[config.mk]
export PLATFORM = ihp-sg13g2
export DESIGN_NAME = snake_ctrl_flat
export DESIGN_NICKNAME = d
export VERILOG_FILES = /design/src/rtl/snake_ctrl_if.sv /design/src/rtl/snake_ctrl.sv /design/src/flat_wrapper.sv
export SDC_FILE = /design/constraint.sdc
export NUM_CORES = 1
export LEC_CHECK = 0
export BUFFER_PORTS_ARGS = -buffer_cell sg13g2_buf_1
export CAP_MARGIN = 20
export CORE_MARGIN = 17
export CORE_UTILIZATION = 66
export DETAILED_ROUTE_END_ITERATION = 10
export PLACE_DENSITY = 0.86
export SLEW_MARGIN = 5
export SYNTH_ARGS = -nofsm -noshare
export SYNTH_HDL_FRONTEND = slang
export SYNTH_HIERARCHICAL = 1
export SYNTH_SLANG_ARGS = --single-unit
[constraint.sdc]
create_clock -name clk -period 1.95 [get_ports clk]
set_input_delay 0.39 -clock clk [delete_from_list [all_inputs] [get_ports clk]]
set_output_delay 0.39 -clock clk [all_outputs]
set_load 0.05 [all_outputs]
[src/rtl/snake_ctrl_if.sv]
// Button inputs and game-control outputs between the button panel and snake_ctrl.
interface snake_ctrl_if #(
    parameter int SBITS = 7
);
    logic             btn_up;
    logic             btn_right;
    logic             btn_down;
    logic             btn_left;
    logic             btn_start;
    logic             btn_new;
    logic             start;
    logic             step;
    logic [1:0]       snake_dir;
    logic [SBITS-1:0] seed;
    logic             playing;
    logic             paused;

    modport master (
        output btn_up, btn_right, btn_down, btn_left, btn_start, btn_new,
        input  start, step, snake_dir, seed, playing, paused
    );

    modport slave (
        input  btn_up, btn_right, btn_down, btn_left, btn_start, btn_new,
        output start, step, snake_dir, seed, playing, paused
    );
endinterface

[src/rtl/snake_ctrl.sv]
// Game control for snake_field: button conditioning, direction latch,
// free-running seed, step pacing and IDLE/PLAYING/PAUSED sequencing.

// One button: 2-flop synchroniser, debouncer, rising-edge press detect.
module snake_ctrl_deb #(
    parameter logic [19:0] DEB_CYCLES = 20'd500_000
) (
    input  logic clk,
    input  logic rst,
    input  logic i_raw,
    output logic o_press
);
    logic [1:0]  r_sync;
    logic [19:0] r_cnt;
    logic        r_deb;
    logic        r_deb_d;

    // Debounced level flips on the DEB_CYCLES-th consecutive differing sample.
    always_ff @(posedge clk or negedge rst) begin
        if (!rst) begin
            r_sync  <= '0;
            r_cnt   <= '0;
            r_deb   <= 1'b0;
            r_deb_d <= 1'b0;
        end else begin
            r_sync  <= {r_sync[0], i_raw};
            r_deb_d <= r_deb;
            if (r_sync[1] == r_deb) begin
                r_cnt <= '0;
            end else if (r_cnt == DEB_CYCLES - 20'd1) begin
                r_deb <= r_sync[1];
                r_cnt <= '0;
            end else begin
                r_cnt <= r_cnt + 20'd1;
            end
        end
    end

    assign o_press = r_deb & ~r_deb_d;
endmodule

module snake_ctrl #(
    parameter logic [23:0] STEP_DIV   = 24'd5_000_000,
    parameter logic [19:0] DEB_CYCLES = 20'd500_000,
    parameter int          SEED_MAX   = 100,
    parameter int          SBITS      = $clog2(SEED_MAX)
) (
    input  logic         clk,
    input  logic         rst,
    snake_ctrl_if.slave  bus
);
    localparam int B_UP = 0, B_RIGHT = 1, B_DOWN = 2, B_LEFT = 3, B_START = 4, B_NEW = 5;
    localparam int NBTN = 6;

    typedef enum logic [1:0] {S_IDLE, S_PLAY, S_PAUSE} state_t;

    logic [NBTN-1:0] w_raw;
    logic [NBTN-1:0] w_press;

    state_t           r_state, w_state_nxt;
    logic [23:0]      r_timer, w_timer_nxt;
    logic [1:0]       r_dir, w_dir_nxt;
    logic             r_start, w_start_nxt;
    logic             r_step, w_step_nxt;
    logic             r_playing, r_paused;
    logic [SBITS-1:0] r_seed;

    assign w_raw = {bus.btn_new, bus.btn_start, bus.btn_left,
                    bus.btn_down, bus.btn_right, bus.btn_up};

    genvar g;
    generate
        for (g = 0; g < NBTN; g++) begin : g_btn
            snake_ctrl_deb #(.DEB_CYCLES(DEB_CYCLES)) u_deb (
                .clk     (clk),
                .rst     (rst),
                .i_raw   (w_raw[g]),
                .o_press (w_press[g])
            );
        end
    endgenerate

    // State register.
    always_ff @(posedge clk or negedge rst) begin
        if (!rst) r_state <= S_IDLE;
        else      r_state <= w_state_nxt;
    end

    // Next state, timer, direction and pulses; new-game overrides everything.
    always_comb begin
        w_state_nxt = r_state;
        w_timer_nxt = r_timer;
        w_dir_nxt   = r_dir;
        w_start_nxt = 1'b0;
        w_step_nxt  = 1'b0;
        if (w_press[B_NEW] || (r_state == S_IDLE && w_press[B_START])) begin
            w_state_nxt = S_PLAY;
            w_start_nxt = 1'b1;
            w_dir_nxt   = 2'd1;
            w_timer_nxt = '0;
        end else begin
            case (r_state)
                S_PLAY: begin
                    // The pausing cycle still counts as a playing cycle.
                    if (r_timer == STEP_DIV - 24'd1) begin
                        w_timer_nxt = '0;
                        w_step_nxt  = 1'b1;
                    end else begin
                        w_timer_nxt = r_timer + 24'd1;
                    end
                    if (w_press[B_START]) w_state_nxt = S_PAUSE;
                    if      (w_press[B_UP])    w_dir_nxt = 2'd0;
                    else if (w_press[B_RIGHT]) w_dir_nxt = 2'd1;
                    else if (w_press[B_DOWN])  w_dir_nxt = 2'd2;
                    else if (w_press[B_LEFT])  w_dir_nxt = 2'd3;
                end
                S_PAUSE: begin
                    if (w_press[B_START]) w_state_nxt = S_PLAY;
                end
                default: ;
            endcase
        end
    end

    // Registered outputs and timer.
    always_ff @(posedge clk or negedge rst) begin
        if (!rst) begin
            r_timer   <= '0;
            r_dir     <= 2'd1;
            r_start   <= 1'b0;
            r_step    <= 1'b0;
            r_playing <= 1'b0;
            r_paused  <= 1'b0;
        end else begin
            r_timer   <= w_timer_nxt;
            r_dir     <= w_dir_nxt;
            r_start   <= w_start_nxt;
            r_step    <= w_step_nxt;
            r_playing <= (w_state_nxt == S_PLAY);
            r_paused  <= (w_state_nxt == S_PAUSE);
        end
    end

    // Free-running seed, sampled implicitly by human press timing.
    always_ff @(posedge clk or negedge rst) begin
        if (!rst)                               r_seed <= '0;
        else if (r_seed == SBITS'(SEED_MAX - 1)) r_seed <= '0;
        else                                    r_seed <= r_seed + 1'b1;
    end

    assign bus.start     = r_start;
    assign bus.step      = r_step;
    assign bus.snake_dir = r_dir;
    assign bus.seed      = r_seed;
    assign bus.playing   = r_playing;
    assign bus.paused    = r_paused;
endmodule

[src/flat_wrapper.sv]
// flat-port wrapper written by rule: the top's interface ports become plain ports
module snake_ctrl_flat 
#(
    parameter logic [23:0] STEP_DIV   = 24'd5_000_000,
    parameter logic [19:0] DEB_CYCLES = 20'd500_000,
    parameter int          SEED_MAX   = 100,
    parameter int          SBITS      = $clog2(SEED_MAX)
)
  (clk, rst, bus_btn_up, bus_btn_right, bus_btn_down, bus_btn_left, bus_btn_start, bus_btn_new, bus_start, bus_step, bus_snake_dir, bus_seed, bus_playing, bus_paused);
  snake_ctrl_if #(.SBITS(SBITS)) bus_i ();
  input  logic clk;
  input  logic rst;
  input wire logic [$bits(bus_i.btn_up)-1:0] bus_btn_up;
  input wire logic [$bits(bus_i.btn_right)-1:0] bus_btn_right;
  input wire logic [$bits(bus_i.btn_down)-1:0] bus_btn_down;
  input wire logic [$bits(bus_i.btn_left)-1:0] bus_btn_left;
  input wire logic [$bits(bus_i.btn_start)-1:0] bus_btn_start;
  input wire logic [$bits(bus_i.btn_new)-1:0] bus_btn_new;
  output wire logic [$bits(bus_i.start)-1:0] bus_start;
  output wire logic [$bits(bus_i.step)-1:0] bus_step;
  output wire logic [$bits(bus_i.snake_dir)-1:0] bus_snake_dir;
  output wire logic [$bits(bus_i.seed)-1:0] bus_seed;
  output wire logic [$bits(bus_i.playing)-1:0] bus_playing;
  output wire logic [$bits(bus_i.paused)-1:0] bus_paused;
  assign bus_i.btn_up = bus_btn_up;
  assign bus_i.btn_right = bus_btn_right;
  assign bus_i.btn_down = bus_btn_down;
  assign bus_i.btn_left = bus_btn_left;
  assign bus_i.btn_start = bus_btn_start;
  assign bus_i.btn_new = bus_btn_new;
  assign bus_start = bus_i.start;
  assign bus_step = bus_i.step;
  assign bus_snake_dir = bus_i.snake_dir;
  assign bus_seed = bus_i.seed;
  assign bus_playing = bus_i.playing;
  assign bus_paused = bus_i.paused;
  snake_ctrl #(.STEP_DIV(STEP_DIV), .DEB_CYCLES(DEB_CYCLES), .SEED_MAX(SEED_MAX), .SBITS(SBITS)) u_core (.clk(clk), .rst(rst), .bus(bus_i));
endmodule
==> flow_results.xml, run 1 <==
<?xml version="1.0" encoding="UTF-8"?>
<metrics>
  <group name="outcome">
    <metric name="status" unit="">complete, but fails checks</metric>
    <metric name="violations" unit="">max-fanout violations</metric>
  </group>
  <group name="synthesis">
    <metric name="seq_area_frac_synth" unit="%">55.31</metric>
    <metric name="netlist_top_cells_count" unit="">183 x dfrbpq_1, 88 x nor2_1, 59 x nand3_1</metric>
    <metric name="synth.most_common_cell" unit="">dfrbpq_1</metric>
    <metric name="synth_top_area_share" unit="%">55.31</metric>
    <metric name="synth_area_per_cell" unit="um2">18.23</metric>
    <metric name="synth_cell_type_count" unit="">28</metric>
    <metric name="ys_ff_latch" unit="">183</metric>
    <metric name="synth_area_leader_cell" unit="">dfrbpq_1</metric>
    <metric name="netlist_area_before_placement" unit="mm2">0.01621</metric>
    <metric name="synth.net_count" unit="">897</metric>
    <metric name="yosys_warnings" unit="">10</metric>
    <metric name="synth_area_leaders" unit="">dfrbpq_1 55%, xnor2_1 4.2%, nor2_1 3.9%</metric>
    <metric name="yosys_most_used_dff" unit="">dfrbpq_1</metric>
    <metric name="syn-instance-count" unit="">889</metric>
  </group>
  <group name="die">
    <metric name="std_cell_rows" unit="">40</metric>
    <metric name="die_area" unit="mm2">0.03637</metric>
    <metric name="core" unit="mm2">0.02359</metric>
    <metric name="die_h" unit="um">190.7</metric>
    <metric name="taps" unit="">0</metric>
    <metric name="ios" unit="">21</metric>
    <metric name="die_x" unit="um">190.7</metric>
    <metric name="floorplan.initialDensity" unit="%">68.72</metric>
  </group>
  <group name="sta">
    <metric name="period_needed" unit="ns">1.481</metric>
    <metric name="rsz_0062_raised_after_global_routing" unit="">no</metric>
    <metric name="maxSlewViolCount" unit="">0</metric>
    <metric name="report.final.setup_viol" unit="">0</metric>
    <metric name="slew_headroom" unit="%">85.70</metric>
    <metric name="timing.final.hold_violations" unit="">0</metric>
    <metric name="worst_clock_skew" unit="ns">0.006529</metric>
    <metric name="totalNegativeSetupSlack" unit="ns">0</metric>
    <metric name="fanout_violations" unit="">1</metric>
    <metric name="worst_slew_pin_slew" unit="ns">0.3585</metric>
    <metric name="max_freq" unit="GHz">0.6751</metric>
    <metric name="post-route-period-util" unit="%">75.97</metric>
  </group>
  <group name="placement">
    <metric name="port_buffers" unit="">20</metric>
    <metric name="final_weighted_congestion_in_routability_driven_placement" unit="">0.4657</metric>
    <metric name="placed_cells_incl_taps" unit="">933</metric>
    <metric name="hpwl" unit="um">17940</metric>
  </group>
  <group name="cells_and_area">
    <metric name="stdcell_count" unit="">991</metric>
    <metric name="fillerInstances" unit="">882</metric>
    <metric name="antenna_cells_inserted" unit="">0</metric>
    <metric name="finalNetCount" unit="">992</metric>
    <metric name="fraction_of_final_layout_cells_sized_beyond_drive_strength_1" unit="%">5.853</metric>
    <metric name="ff_latch_area" unit="mm2">0.008965</metric>
    <metric name="area_growth" unit="%">11.30</metric>
    <metric name="multi_input_combinational_cell_area" unit="mm2">0.006759</metric>
  </group>
  <group name="detailed_routing">
    <metric name="antenna_violating_nets_post_route" unit="">0</metric>
    <metric name="drc" unit="">0</metric>
    <metric name="drt_pass1_iterations" unit="">4</metric>
    <metric name="finalWirelength" unit="um">25710</metric>
    <metric name="detailedRoute.firstIterationViolations" unit="">564</metric>
    <metric name="vias_per_cell" unit="">7.214</metric>
    <metric name="average_wire_per_cell_in_the_routed_design" unit="um">25.94</metric>
    <metric name="vias" unit="">7149</metric>
  </group>
  <group name="global_routing">
    <metric name="track_usage" unit="%">9.721</metric>
    <metric name="global_route_wire_length_before_repair" unit="um">43170</metric>
    <metric name="first_global_vias" unit="">7031</metric>
    <metric name="grt.overflow.total" unit="">0</metric>
    <metric name="antenna_found_initial" unit="">0</metric>
    <metric name="pin_count_of_the_biggest_net_entering_global_routing" unit="">17</metric>
  </group>
  <group name="clock_tree">
    <metric name="clock_tree_from_tritoncts" unit="">built</metric>
    <metric name="clkSlewWorstSetupHoldPaths" unit="ns">0.03</metric>
    <metric name="cts_setup_buffers" unit="">0</metric>
    <metric name="cells_resized_by_post_cts_repair" unit="">0</metric>
    <metric name="ctsHtreeMaxLevel" unit="">5</metric>
    <metric name="hold_buffers" unit="">0</metric>
    <metric name="clock_latency" unit="ns">0.37</metric>
    <metric name="cts.root.buffer_cell" unit="">buf_8</metric>
    <metric name="tritoncts_num_sinks" unit="">183</metric>
    <metric name="number_of_buffers_inserted_during_clock_tree_synthesis" unit="">49</metric>
    <metric name="clockBufferDepth" unit="">3</metric>
  </group>
  <group name="hold_path">
    <metric name="holdCritPathClass" unit="">primary input to flip-flop</metric>
    <metric name="hold_path.startpoint" unit="">bus_btn_new</metric>
    <metric name="min_delay_worst_endpoint" unit="">u_core/g_btn[5].u_deb/r_sync[0]</metric>
    <metric name="whs_path_depth" unit="">1</metric>
  </group>
  <group name="critical_path">
    <metric name="largest_stage_delay_on_the_critical_path" unit="ns">0.22</metric>
    <metric name="crit_family" unit="">simple AND/OR/NAND/NOR gates</metric>
    <metric name="worstPathMaxFanout" unit="">7</metric>
    <metric name="timing.critical_path.arrival" unit="ns">1.73</metric>
    <metric name="critical_path_class" unit="">flip-flop to flip-flop</metric>
    <metric name="critical_path.endpoint_type" unit="">flip-flop</metric>
    <metric name="required" unit="ns">2.20</metric>
    <metric name="worst_case_register_to_register_setup_slack" unit="ns">0.47</metric>
    <metric name="critical-path-slowest-cell" unit="">dfrbpq_1</metric>
    <metric name="critical_path.startpoint_type" unit="">flip-flop</metric>
    <metric name="path_buf_inv" unit="">2</metric>
    <metric name="timing.rr.end" unit="">u_core/r_timer[10]</metric>
    <metric name="worstReg2RegStart" unit="">u_core/g_btn[4].u_deb/r_deb</metric>
    <metric name="rr_worst_depth" unit="">8</metric>
    <metric name="most_numerous_cell_on_the_critical_path" unit="">buf_1</metric>
    <metric name="sequence_of_cells_on_the_critical_path" unit="">nor2b_1 -&gt; or2_1 -&gt; a21o_1 -&gt; buf_1 -&gt; buf_1 -&gt; nand4_1 -&gt; xnor2_1 -&gt; nor2_1</metric>
  </group>
  <group name="pwr">
    <metric name="ir_drop" unit="uV">10760</metric>
    <metric name="power_per_cell_area" unit="mW/mm2">491.3</metric>
    <metric name="cellLeakagePower" unit="nW">476.5</metric>
  </group>
  <group name="flow_run">
    <metric name="max_cap_violations" unit="">0</metric>
  </group>
</metrics>
[report_power, final]
part / total (mW) / switching (mW) / internal (mW)
clock network: 3.60 / 1.15 / 2.45
logic: 0.123 / 0.0870 / 0.0354
registers: 5.14 / 0.0281 / 5.11
[metrics by stage]
| stage | util, % | hold slack, ns | worst slack [ns] | area, um2 | power (mW) |
|---|---|---|---|---|---|
| floorplan | - | 0.1836 | 0.7844 | 16210 | 5.223 |
| global placement | 69.89 | 0.1841 | 0.5991 | 16490 | 5.294 |
| detailed placement | 69.89 | 0.1861 | 0.4833 | 16490 | 5.303 |
| CTS | 76.48 | 0.08115 | 0.4712 | 18040 | 8.894 |
| global route | 76.48 | 0.06858 | 0.3583 | 18040 | 9.076 |
| finish | 76.48 | 0.09991 | 0.4687 | 18040 | 8.862 |
[how the worst max path moves through the flow]
stage | endpoint | depth (start not counted) | slack, ns | startpoint
global route | u_core/r_timer[10] | 8 | 0.36 | u_core/g_btn[4].u_deb/r_deb
detailed placement | u_core/r_timer[10] | 8 | 0.48 | u_core/g_btn[4].u_deb/r_deb
global placement | u_core/r_timer[10] | 8 | 0.60 | u_core/g_btn[4].u_deb/r_deb
floorplan | u_core/r_timer[21] | 5 | 0.78 | u_core/r_timer[6]
finish | u_core/r_timer[10] | 8 | 0.47 | u_core/g_btn[4].u_deb/r_deb
CTS | u_core/r_timer[10] | 8 | 0.47 | u_core/g_btn[4].u_deb/r_deb
[routing by layer]
layer,share of wire [%],up-vias,wire [um],track usage (%)
Metal1,-,3525,-,-
Metal2,55,3332,14160,26.98
Metal3,39,292,10120,13.19
Metal4,5.6,0,1428,0.3177
Metal5,0,-,0,0
[layout make-up]
type                    count  share of cell area [%]
clock buffers              49                   8.338
inverters                  41                   1.237
multi-input cells         635                   37.47
clock inverters             9                  0.2716
flip-flops and latches    183                   49.70
repair buffers             74                   2.987
[cell usage in the layout (no fill, tap or decap), drive strengths merged]
cell    Yosys  final
and4       13     13
a21o        2      2
a221oi     30     30
nand3      59     59
or2         8      8
o21ai      57     57
nand4      43     43
or4        12     12
nor2b      13     13
nand2b     24     24
inv        41     50
nor3       14     14
a22oi       3      3
buf        30    123
xnor2      47     47
dfrbpq    183    183
and3       10     10
nor4       26     26
or3        51     51
a21oi      29     29
nor2       88     88
and2       14     14
xor2       40     40
mux2        8      8
nand2      44     44
[cells by family after synthesis]
kind of cell    after synthesis  share of synthesized area, %
flops                       183                         55.31
compound gates              121                         7.858
mux                           8                        0.8956
simple gates                419                         25.15
buf+inv                      71                         2.989
xor+xnor                     87                         7.791
[flip-flops by register name, indices dropped and copies added, names as in the netlist]
| signal | cells |
|---|---|
| u_core/bus.snake_dir | 2 |
| u_core/g_btn.u_deb/r_deb | 6 |
| u_core/g_btn.u_deb/r_cnt | 120 |
| u_core/bus.paused | 1 |
| u_core/g_btn.u_deb/r_deb_d | 6 |
| u_core/bus.seed | 7 |
| u_core/r_state | 2 |
| u_core/g_btn.u_deb/r_sync | 12 |
| u_core/bus.start | 1 |
| u_core/bus.playing | 1 |
| u_core/bus.step | 1 |
| u_core/r_timer | 24 |
Note: power is estimated with default switching activity, not from simulation.
==> inputs of run 2 (changes only) <==
--- a/config.mk
+++ b/config.mk
@@ -8,9 +8,9 @@
 export BUFFER_PORTS_ARGS = -buffer_cell sg13g2_buf_1
 export CAP_MARGIN = 20
 export CORE_MARGIN = 17
-export CORE_UTILIZATION = 66
+export CORE_UTILIZATION = 55
 export DETAILED_ROUTE_END_ITERATION = 10
-export PLACE_DENSITY = 0.86
+export PLACE_DENSITY = 0.77
 export SLEW_MARGIN = 5
 export SYNTH_ARGS = -nofsm -noshare
 export SYNTH_HDL_FRONTEND = slang
==> constraint.sdc (replaced) <==
create_clock -name clk -period 1.2 [get_ports clk]
set_input_delay 0.24 -clock clk [delete_from_list [all_inputs] [get_ports clk]]
set_output_delay 0.24 -clock clk [all_outputs]
set_load 0.05 [all_outputs]
==> flow_results.xml, run 2 (synthesis gave the netlist of run 1 again) <==
<?xml version="1.0" encoding="UTF-8"?>
<metrics>
  <group name="outcome">
    <metric name="status" unit="">complete, but fails checks</metric>
    <metric name="violations" unit="">max-fanout violations, negative setup slack</metric>
  </group>
  <group name="sta">
    <metric name="maxSlewViolCount" unit="">0</metric>
    <metric name="worst_slew_pin_slew" unit="ns">0.2275</metric>
    <metric name="totalNegativeSetupSlack" unit="ns">-0.07239</metric>
    <metric name="post-route-worst-setup-slack" unit="ns">-0.04237</metric>
    <metric name="worst_clock_skew" unit="ns">0.005600</metric>
    <metric name="fanout_violations" unit="">1</metric>
    <metric name="post-route-period-util" unit="%">103.5</metric>
    <metric name="period_needed" unit="ns">1.242</metric>
    <metric name="max_freq" unit="GHz">0.8049</metric>
    <metric name="report.final.setup_viol" unit="">3</metric>
    <metric name="slew_headroom" unit="%">90.93</metric>
    <metric name="timing.final.hold_violations" unit="">0</metric>
    <metric name="rsz_0062_raised_after_global_routing" unit="">yes</metric>
  </group>
  <group name="global_routing">
    <metric name="grt.overflow.total" unit="">0</metric>
    <metric name="global_route_wire_length_before_repair" unit="um">42060</metric>
    <metric name="antenna_found_initial" unit="">0</metric>
    <metric name="pin_count_of_the_biggest_net_entering_global_routing" unit="">17</metric>
    <metric name="first_global_vias" unit="">7146</metric>
    <metric name="track_usage" unit="%">8.109</metric>
  </group>
  <group name="clock_tree">
    <metric name="clockBufferDepth" unit="">3</metric>
    <metric name="clock_latency" unit="ns">0.37</metric>
    <metric name="clkSlewWorstSetupHoldPaths" unit="ns">0.03</metric>
    <metric name="ctsHtreeMaxLevel" unit="">5</metric>
    <metric name="number_of_buffers_inserted_during_clock_tree_synthesis" unit="">49</metric>
    <metric name="clock_tree_from_tritoncts" unit="">built</metric>
    <metric name="tritoncts_num_sinks" unit="">183</metric>
    <metric name="cts.root.buffer_cell" unit="">buf_8</metric>
  </group>
  <group name="hold_path">
    <metric name="hold_path.startpoint" unit="">u_core/g_btn[0].u_deb/r_sync[0]</metric>
    <metric name="min_delay_worst_endpoint" unit="">u_core/g_btn[0].u_deb/r_sync[1]</metric>
    <metric name="holdCritPathClass" unit="">flip-flop to flip-flop</metric>
    <metric name="whs_path_depth" unit="">0</metric>
  </group>
  <group name="detailed_routing">
    <metric name="antenna_violating_nets_post_route" unit="">0</metric>
    <metric name="finalWirelength" unit="um">25860</metric>
    <metric name="detailedRoute.firstIterationViolations" unit="">359</metric>
    <metric name="drt_pass1_iterations" unit="">4</metric>
    <metric name="average_wire_per_cell_in_the_routed_design" unit="um">22.76</metric>
    <metric name="vias_per_cell" unit="">6.344</metric>
    <metric name="drc" unit="">0</metric>
    <metric name="vias" unit="">7207</metric>
  </group>
  <group name="critical_path">
    <metric name="required" unit="ns">1.44</metric>
    <metric name="critical-path-slowest-cell" unit="">dfrbpq_1</metric>
    <metric name="most_numerous_cell_on_the_critical_path" unit="">nand4_1</metric>
    <metric name="critical_path.startpoint_type" unit="">flip-flop</metric>
    <metric name="crit_family" unit="">simple AND/OR/NAND/NOR gates</metric>
    <metric name="worstPathMaxFanout" unit="">5</metric>
    <metric name="largest_stage_delay_on_the_critical_path" unit="ns">0.19</metric>
    <metric name="path_buf_inv" unit="">1</metric>
    <metric name="timing.rr.end" unit="">u_core/r_timer[20]</metric>
    <metric name="critical_path_class" unit="">flip-flop to flip-flop</metric>
    <metric name="timing.critical_path.arrival" unit="ns">1.49</metric>
    <metric name="worstReg2RegStart" unit="">u_core/r_timer[7]</metric>
    <metric name="rr_worst_depth" unit="">6</metric>
    <metric name="worst_case_register_to_register_setup_slack" unit="ns">-0.04</metric>
    <metric name="critical_path.endpoint_type" unit="">flip-flop</metric>
    <metric name="sequence_of_cells_on_the_critical_path" unit="">nand4_1 -&gt; buf_2 -&gt; nor4_2 -&gt; nand4_1 -&gt; or3_1 -&gt; a21oi_2</metric>
  </group>
  <group name="die">
    <metric name="core" unit="mm2">0.02850</metric>
    <metric name="floorplan.initialDensity" unit="%">56.87</metric>
    <metric name="taps" unit="">0</metric>
    <metric name="std_cell_rows" unit="">44</metric>
    <metric name="die_area" unit="mm2">0.04230</metric>
    <metric name="die_x" unit="um">205.7</metric>
    <metric name="die_h" unit="um">205.7</metric>
    <metric name="ios" unit="">21</metric>
  </group>
  <group name="placement">
    <metric name="final_weighted_congestion_in_routability_driven_placement" unit="">0.4597</metric>
    <metric name="hpwl" unit="um">18030</metric>
    <metric name="port_buffers" unit="">20</metric>
    <metric name="placed_area" unit="mm2">0.01737</metric>
    <metric name="placed_cells_incl_taps" unit="">1039</metric>
    <metric name="dp_worst_setup_slack" unit="ns">-0.04303</metric>
  </group>
  <group name="cells_and_area">
    <metric name="final_core_utilization" unit="%">68.13</metric>
    <metric name="antenna_cells_inserted" unit="">0</metric>
    <metric name="finalNetCount" unit="">1137</metric>
    <metric name="reg.largest.list" unit="">u_core/g_btn.u_deb/r_cnt x120, u_core/r_timer x24, u_core/g_btn.u_deb/r_sync x12</metric>
    <metric name="area_growth" unit="%">19.80</metric>
    <metric name="finalInstanceArea" unit="mm2">0.01942</metric>
    <metric name="fraction_of_final_layout_cells_sized_beyond_drive_strength_1" unit="%">10.92</metric>
    <metric name="largest_register_ff_count" unit="">120</metric>
    <metric name="most_common_cell_after_layout_fill_and_taps_aside" unit="">buf_1</metric>
    <metric name="stdcell_count" unit="">1136</metric>
    <metric name="largest_reg_by_ff_count" unit="">u_core/g_btn.u_deb/r_cnt</metric>
    <metric name="final_cell_mix" unit="">174 x buf_1, 171 x dfrbpq_1, 87 x nor2_1</metric>
  </group>
  <group name="pwr">
    <metric name="part_of_the_power_in_registers" unit="%">57.6</metric>
    <metric name="power.share.switching" unit="%">14.38</metric>
    <metric name="clockPowerShare" unit="%">40.5</metric>
    <metric name="power_per_cell_area" unit="mW/mm2">745.1</metric>
    <metric name="power.switching" unit="mW">2.081</metric>
    <metric name="cellLeakagePower" unit="nW">694.3</metric>
    <metric name="share_comb_of_total_power" unit="%">1.9</metric>
    <metric name="internal-power" unit="mW">12.39</metric>
    <metric name="ir_drop" unit="uV">8939</metric>
  </group>
  <group name="flow_run">
    <metric name="max_cap_violations" unit="">0</metric>
  </group>
</metrics>
==> run 2: changes by cell type in the layout (fill, tap and decap cells not counted), sizes merged <==
cell         delta
dlygate4sd3     +6
buf           +139
==> run 2: worst max path at each step <==
stage | from | depth (start not counted) | endpoint
after global placement | u_core/r_timer[16] | 5 | u_core/r_timer[14]
after floorplan | u_core/r_timer[6] | 5 | u_core/r_timer[21]
final | u_core/r_timer[7] | 6 | u_core/r_timer[20]
after global routing | u_core/r_timer[7] | 6 | u_core/r_timer[20]
after CTS | u_core/g_btn[3].u_deb/r_cnt[3] | 5 | u_core/g_btn[3].u_deb/r_cnt[13]
after detailed placement | u_core/r_timer[16] | 5 | u_core/r_timer[14]
==> run 2: stage by stage <==
step,total power [mW],hold WS (ns)
global placement,8.655,0.1852
floorplan,8.487,0.1836
detailed placement,8.662,0.1863
global route,14.83,0.1885
CTS,14.54,0.1906
finish,14.47,0.1895
==> run 2: timing repair <==
item | CTS | global route
hold buffers | 6 | 0
resized for setup | 5 | 29
endpoints found under the hold margin | 6 | 0
pin swaps | 2 | 41
endpoints found under the setup margin | 10 | 48
setup buffers | 2 | 32
==> run 2: final cells by class <==
| class | instances | area, um2 |
|---|---|---|
| multi-input cells | 635 | 6849 |
| inverters | 41 | 223.2 |
| flip-flops and latches | 183 | 8987 |
| fillers | 1283 | 9083 |
| clock buffers | 49 | 1504 |
| repair buffers | 219 | 1805 |
| clock inverters | 9 | 48.99 |
==> run 2: per-layer routing <==
layer   global-route usage (%)  wire [um]
Metal5                       0          0
Metal4                       0        573
Metal2                   21.04      14700
Metal3                   12.33      10580
==> run 2: worst register-to-register path: cells and delay by family (launching register included) <==
family | cells | stage delay (ns)
AO/OA/AOI/OAI | 1 | 0.08
buffers and inverters | 1 | 0.15
flip-flops | 1 | 0.19
AND/OR/NAND/NOR | 4 | 0.68
==> run 2: power by group through the flow <==
stage / clock network [mW] / registers, mW / logic, mW
floorplan: 0 / 8.41 / 0.0740
global placement: 0 / 8.39 / 0.260
detailed placement: 0 / 8.40 / 0.267
CTS: 5.93 / 8.33 / 0.281
global route: 6.19 / 8.33 / 0.307
finish: 5.86 / 8.33 / 0.277
==> inputs of run 3 (changes only) <==
--- a/config.mk
+++ b/config.mk
@@ -9,8 +9,9 @@
 export CAP_MARGIN = 20
 export CORE_MARGIN = 17
 export CORE_UTILIZATION = 55
+export CTS_CLUSTER_DIAMETER = 80
 export DETAILED_ROUTE_END_ITERATION = 10
-export PLACE_DENSITY = 0.77
+export PLACE_DENSITY_LB_ADDON = 0.25
 export SLEW_MARGIN = 5
 export SYNTH_ARGS = -nofsm -noshare
 export SYNTH_HDL_FRONTEND = slang
==> constraint.sdc (replaced) <==
create_clock -name clk -period 1.2 [get_ports clk]
set_input_delay 0.12 -clock clk [delete_from_list [all_inputs] [get_ports clk]]
set_output_delay 0.12 -clock clk [all_outputs]
set_load 0.05 [all_outputs]
==> flow_results.xml, run 3 (synthesis gave the netlist of run 1 again) <==
<?xml version="1.0" encoding="UTF-8"?>
<metrics>
  <group name="outcome">
    <metric name="status" unit="">complete, but fails checks</metric>
    <metric name="violations" unit="">max-fanout violations</metric>
  </group>
  <group name="die">
    <metric name="taps" unit="">0</metric>
    <metric name="die_x" unit="um">205.7</metric>
    <metric name="die_area" unit="mm2">0.04230</metric>
    <metric name="ios" unit="">21</metric>
    <metric name="floorplan.initialDensity" unit="%">56.87</metric>
    <metric name="die_h" unit="um">205.7</metric>
    <metric name="std_cell_rows" unit="">44</metric>
    <metric name="core" unit="mm2">0.02850</metric>
  </group>
  <group name="cells_and_area">
    <metric name="antenna_cells_inserted" unit="">0</metric>
    <metric name="multi_input_combinational_cell_area" unit="mm2">0.006848</metric>
    <metric name="reg.largest.list" unit="">u_core/g_btn.u_deb/r_cnt x120, u_core/r_timer x24, u_core/g_btn.u_deb/r_sync x12</metric>
    <metric name="final_core_utilization" unit="%">67.81</metric>
    <metric name="ff_latch_area" unit="mm2">0.008989</metric>
    <metric name="finalInstanceArea" unit="mm2">0.01933</metric>
    <metric name="fillerInstances" unit="">1302</metric>
    <metric name="most_common_cell_after_layout_fill_and_taps_aside" unit="">dfrbpq_1</metric>
    <metric name="largest_reg_by_ff_count" unit="">u_core/g_btn.u_deb/r_cnt</metric>
    <metric name="fraction_of_final_layout_cells_sized_beyond_drive_strength_1" unit="%">10.44</metric>
    <metric name="final_cell_mix" unit="">170 x dfrbpq_1, 167 x buf_1, 88 x nor2_1</metric>
    <metric name="area_growth" unit="%">19.24</metric>
    <metric name="finalNetCount" unit="">1122</metric>
    <metric name="largest_register_ff_count" unit="">120</metric>
  </group>
  <group name="sta">
    <metric name="maxSlewViolCount" unit="">0</metric>
    <metric name="fanout_violations" unit="">1</metric>
    <metric name="report.final.setup_viol" unit="">0</metric>
    <metric name="timing.final.hold_violations" unit="">0</metric>
    <metric name="period_needed" unit="ns">1.169</metric>
    <metric name="slew_headroom" unit="%">90.71</metric>
    <metric name="post-route-period-util" unit="%">97.39</metric>
    <metric name="max_freq" unit="GHz">0.8556</metric>
    <metric name="worst_slew_pin_slew" unit="ns">0.2331</metric>
    <metric name="worst_clock_skew" unit="ns">0.006968</metric>
    <metric name="rsz_0062_raised_after_global_routing" unit="">yes</metric>
  </group>
  <group name="global_routing">
    <metric name="track_usage" unit="%">7.978</metric>
    <metric name="antenna_found_initial" unit="">0</metric>
    <metric name="global_route_wire_length_before_repair" unit="um">41690</metric>
    <metric name="first_global_vias" unit="">7258</metric>
    <metric name="pin_count_of_the_biggest_net_entering_global_routing" unit="">17</metric>
    <metric name="grt.overflow.total" unit="">0</metric>
  </group>
  <group name="clock_tree">
    <metric name="clock_tree_from_tritoncts" unit="">built</metric>
    <metric name="clock_latency" unit="ns">0.37</metric>
    <metric name="ctsHtreeMaxLevel" unit="">5</metric>
    <metric name="clockBufferDepth" unit="">3</metric>
    <metric name="tritoncts_num_sinks" unit="">183</metric>
    <metric name="clkSlewWorstSetupHoldPaths" unit="ns">0.03</metric>
    <metric name="number_of_buffers_inserted_during_clock_tree_synthesis" unit="">49</metric>
    <metric name="cts.root.buffer_cell" unit="">buf_8</metric>
  </group>
  <group name="critical_path">
    <metric name="largest_stage_delay_on_the_critical_path" unit="ns">0.30</metric>
    <metric name="timing.critical_path.arrival" unit="ns">1.40</metric>
    <metric name="required" unit="ns">1.43</metric>
    <metric name="critical_path_class" unit="">flip-flop to flip-flop</metric>
    <metric name="critical_path.endpoint_type" unit="">flip-flop</metric>
    <metric name="sequence_of_cells_on_the_critical_path" unit="">nand3_1 -&gt; or4_1 -&gt; buf_8 -&gt; or3_1 -&gt; a221oi_1</metric>
    <metric name="critical-path-slowest-cell" unit="">or4_1</metric>
    <metric name="worst_case_register_to_register_setup_slack" unit="ns">0.03</metric>
    <metric name="rr_worst_depth" unit="">5</metric>
    <metric name="timing.rr.end" unit="">u_core/g_btn[0].u_deb/r_cnt[18]</metric>
    <metric name="critical_path.startpoint_type" unit="">flip-flop</metric>
    <metric name="worstPathMaxFanout" unit="">5</metric>
    <metric name="worstReg2RegStart" unit="">u_core/g_btn[0].u_deb/r_cnt[7]</metric>
  </group>
  <group name="pwr">
    <metric name="cellLeakagePower" unit="nW">696.7</metric>
    <metric name="internal-power" unit="mW">12.39</metric>
    <metric name="share_comb_of_total_power" unit="%">1.9</metric>
    <metric name="power.share.switching" unit="%">14.35</metric>
    <metric name="ir_drop" unit="uV">20270</metric>
    <metric name="power.switching" unit="mW">2.076</metric>
    <metric name="power_per_cell_area" unit="mW/mm2">748.3</metric>
    <metric name="clockPowerShare" unit="%">40.5</metric>
    <metric name="part_of_the_power_in_registers" unit="%">57.6</metric>
  </group>
  <group name="hold_path">
    <metric name="holdCritPathClass" unit="">primary input to async pin</metric>
  </group>
  <group name="detailed_routing">
    <metric name="metal4RoutedLength" unit="um">790</metric>
    <metric name="vias" unit="">7119</metric>
    <metric name="detailedRoute.firstIterationViolations" unit="">346</metric>
    <metric name="dr_wl_metal3" unit="um">10310</metric>
    <metric name="vias_per_cell" unit="">6.351</metric>
    <metric name="finalWirelength" unit="um">24930</metric>
    <metric name="drc" unit="">0</metric>
    <metric name="antenna_violating_nets_post_route" unit="">0</metric>
    <metric name="wirelength_metal2" unit="um">13820</metric>
    <metric name="drt_pass1_iterations" unit="">5</metric>
    <metric name="average_wire_per_cell_in_the_routed_design" unit="um">22.24</metric>
  </group>
  <group name="flow_run">
    <metric name="max_cap_violations" unit="">0</metric>
  </group>
  <group name="placement">
    <metric name="placed_area" unit="mm2">0.01731</metric>
    <metric name="final_weighted_congestion_in_routability_driven_placement" unit="">0.4634</metric>
    <metric name="hpwl" unit="um">17580</metric>
    <metric name="port_buffers" unit="">20</metric>
  </group>
</metrics>
run 3: cell count changes in the layout (fill, tap and decap cells not counted), moves of 2 or more:
| cell | change |
|---|---|
| buf_1 | -7 |
| buf_4 | -2 |
| buf_8 | +3 |
| buf_2 | -9 |
run 3: worst max-delay path: cells and delay by family, from the launching register on:
kind	cells	cell delay (ns)
buffers and inverters	1	0.11
AOI/OAI and AO/OA	1	0.12
DFF	1	0.22
and+or+nand+nor	3	0.57
run 3: worst max path at each step:
stage	from	endpoint	slack, ns
after floorplan	u_core/r_timer[6]	u_core/r_timer[21]	0.03
after global placement	u_core/g_btn[4].u_deb/r_cnt[3]	u_core/g_btn[4].u_deb/r_cnt[18]	0.006
after detailed placement	u_core/g_btn[2].u_deb/r_cnt[3]	u_core/g_btn[2].u_deb/r_cnt[16]	-0.01
after CTS	u_core/r_timer[7]	u_core/r_timer[23]	-0.009
after global routing	u_core/g_btn[2].u_deb/r_cnt[0]	u_core/g_btn[2].u_deb/r_cnt[12]	-0.06
final	u_core/g_btn[0].u_deb/r_cnt[7]	u_core/g_btn[0].u_deb/r_cnt[18]	0.03
run 3: repair_timing:
action	4_1_cts	5_1_grt
hold buffers	6	0
gates resized for setup	3	37
setup endpoints to repair	18	52
endpoints found under the hold margin	6	0
pin swaps	7	38
setup buffers	1	25
run 3: cell type report:
| class | count | share of cell area [%] |
|---|---|---|
| sequential | 183 | 46.51 |
| multi-input combinational | 635 | 35.43 |
| timing repair buffer | 204 | 8.872 |
| clock buffer | 49 | 7.783 |
| inverter | 41 | 1.155 |
| clock inverter | 9 | 0.2535 |
run 3: through the flow:
| step | hold WS, ns | cells | setup TNS [ns] | setup slack (ns) | total power [mW] |
|---|---|---|---|---|---|
| 6_report | 0.07274 | 1121 | 0 | 0.03126 | 14.46 |
| 5_1_grt | 0.05795 | 1121 | -0.4467 | -0.06017 | 14.85 |
| 4_1_cts | 0.05158 | 1096 | -0.008711 | -0.008711 | 14.55 |
| 3_5_place_dp | 0.1842 | 1031 | -0.03235 | -0.01401 | 8.660 |
| 3_3_place_gp | 0.1846 | 1031 | 0 | 0.005803 | 8.653 |
| 2_1_floorplan | 0.1522 | 889 | 0 | 0.03437 | 8.487 |
run 3: power groups by stage:
stage / clock (mW) / sequential [mW] / combinational [mW]
CTS: 5.94 / 8.32 / 0.282
global route: 6.22 / 8.32 / 0.309
floorplan: 0 / 8.41 / 0.0740
global placement: 0 / 8.39 / 0.260
finish: 5.86 / 8.33 / 0.277
detailed placement: 0 / 8.39 / 0.265
run 3: per-layer routing:
| layer | share of wire, % | GRT usage (%) | vias to the layer above |
|---|---|---|---|
| Metal5 | 0 | 0 | - |
| Metal2 | 55 | 20.55 | 3168 |
| Metal1 | - | - | 3792 |
| Metal4 | 3.2 | 0.03140 | 0 |
| Metal3 | 41 | 12.23 | 159 |
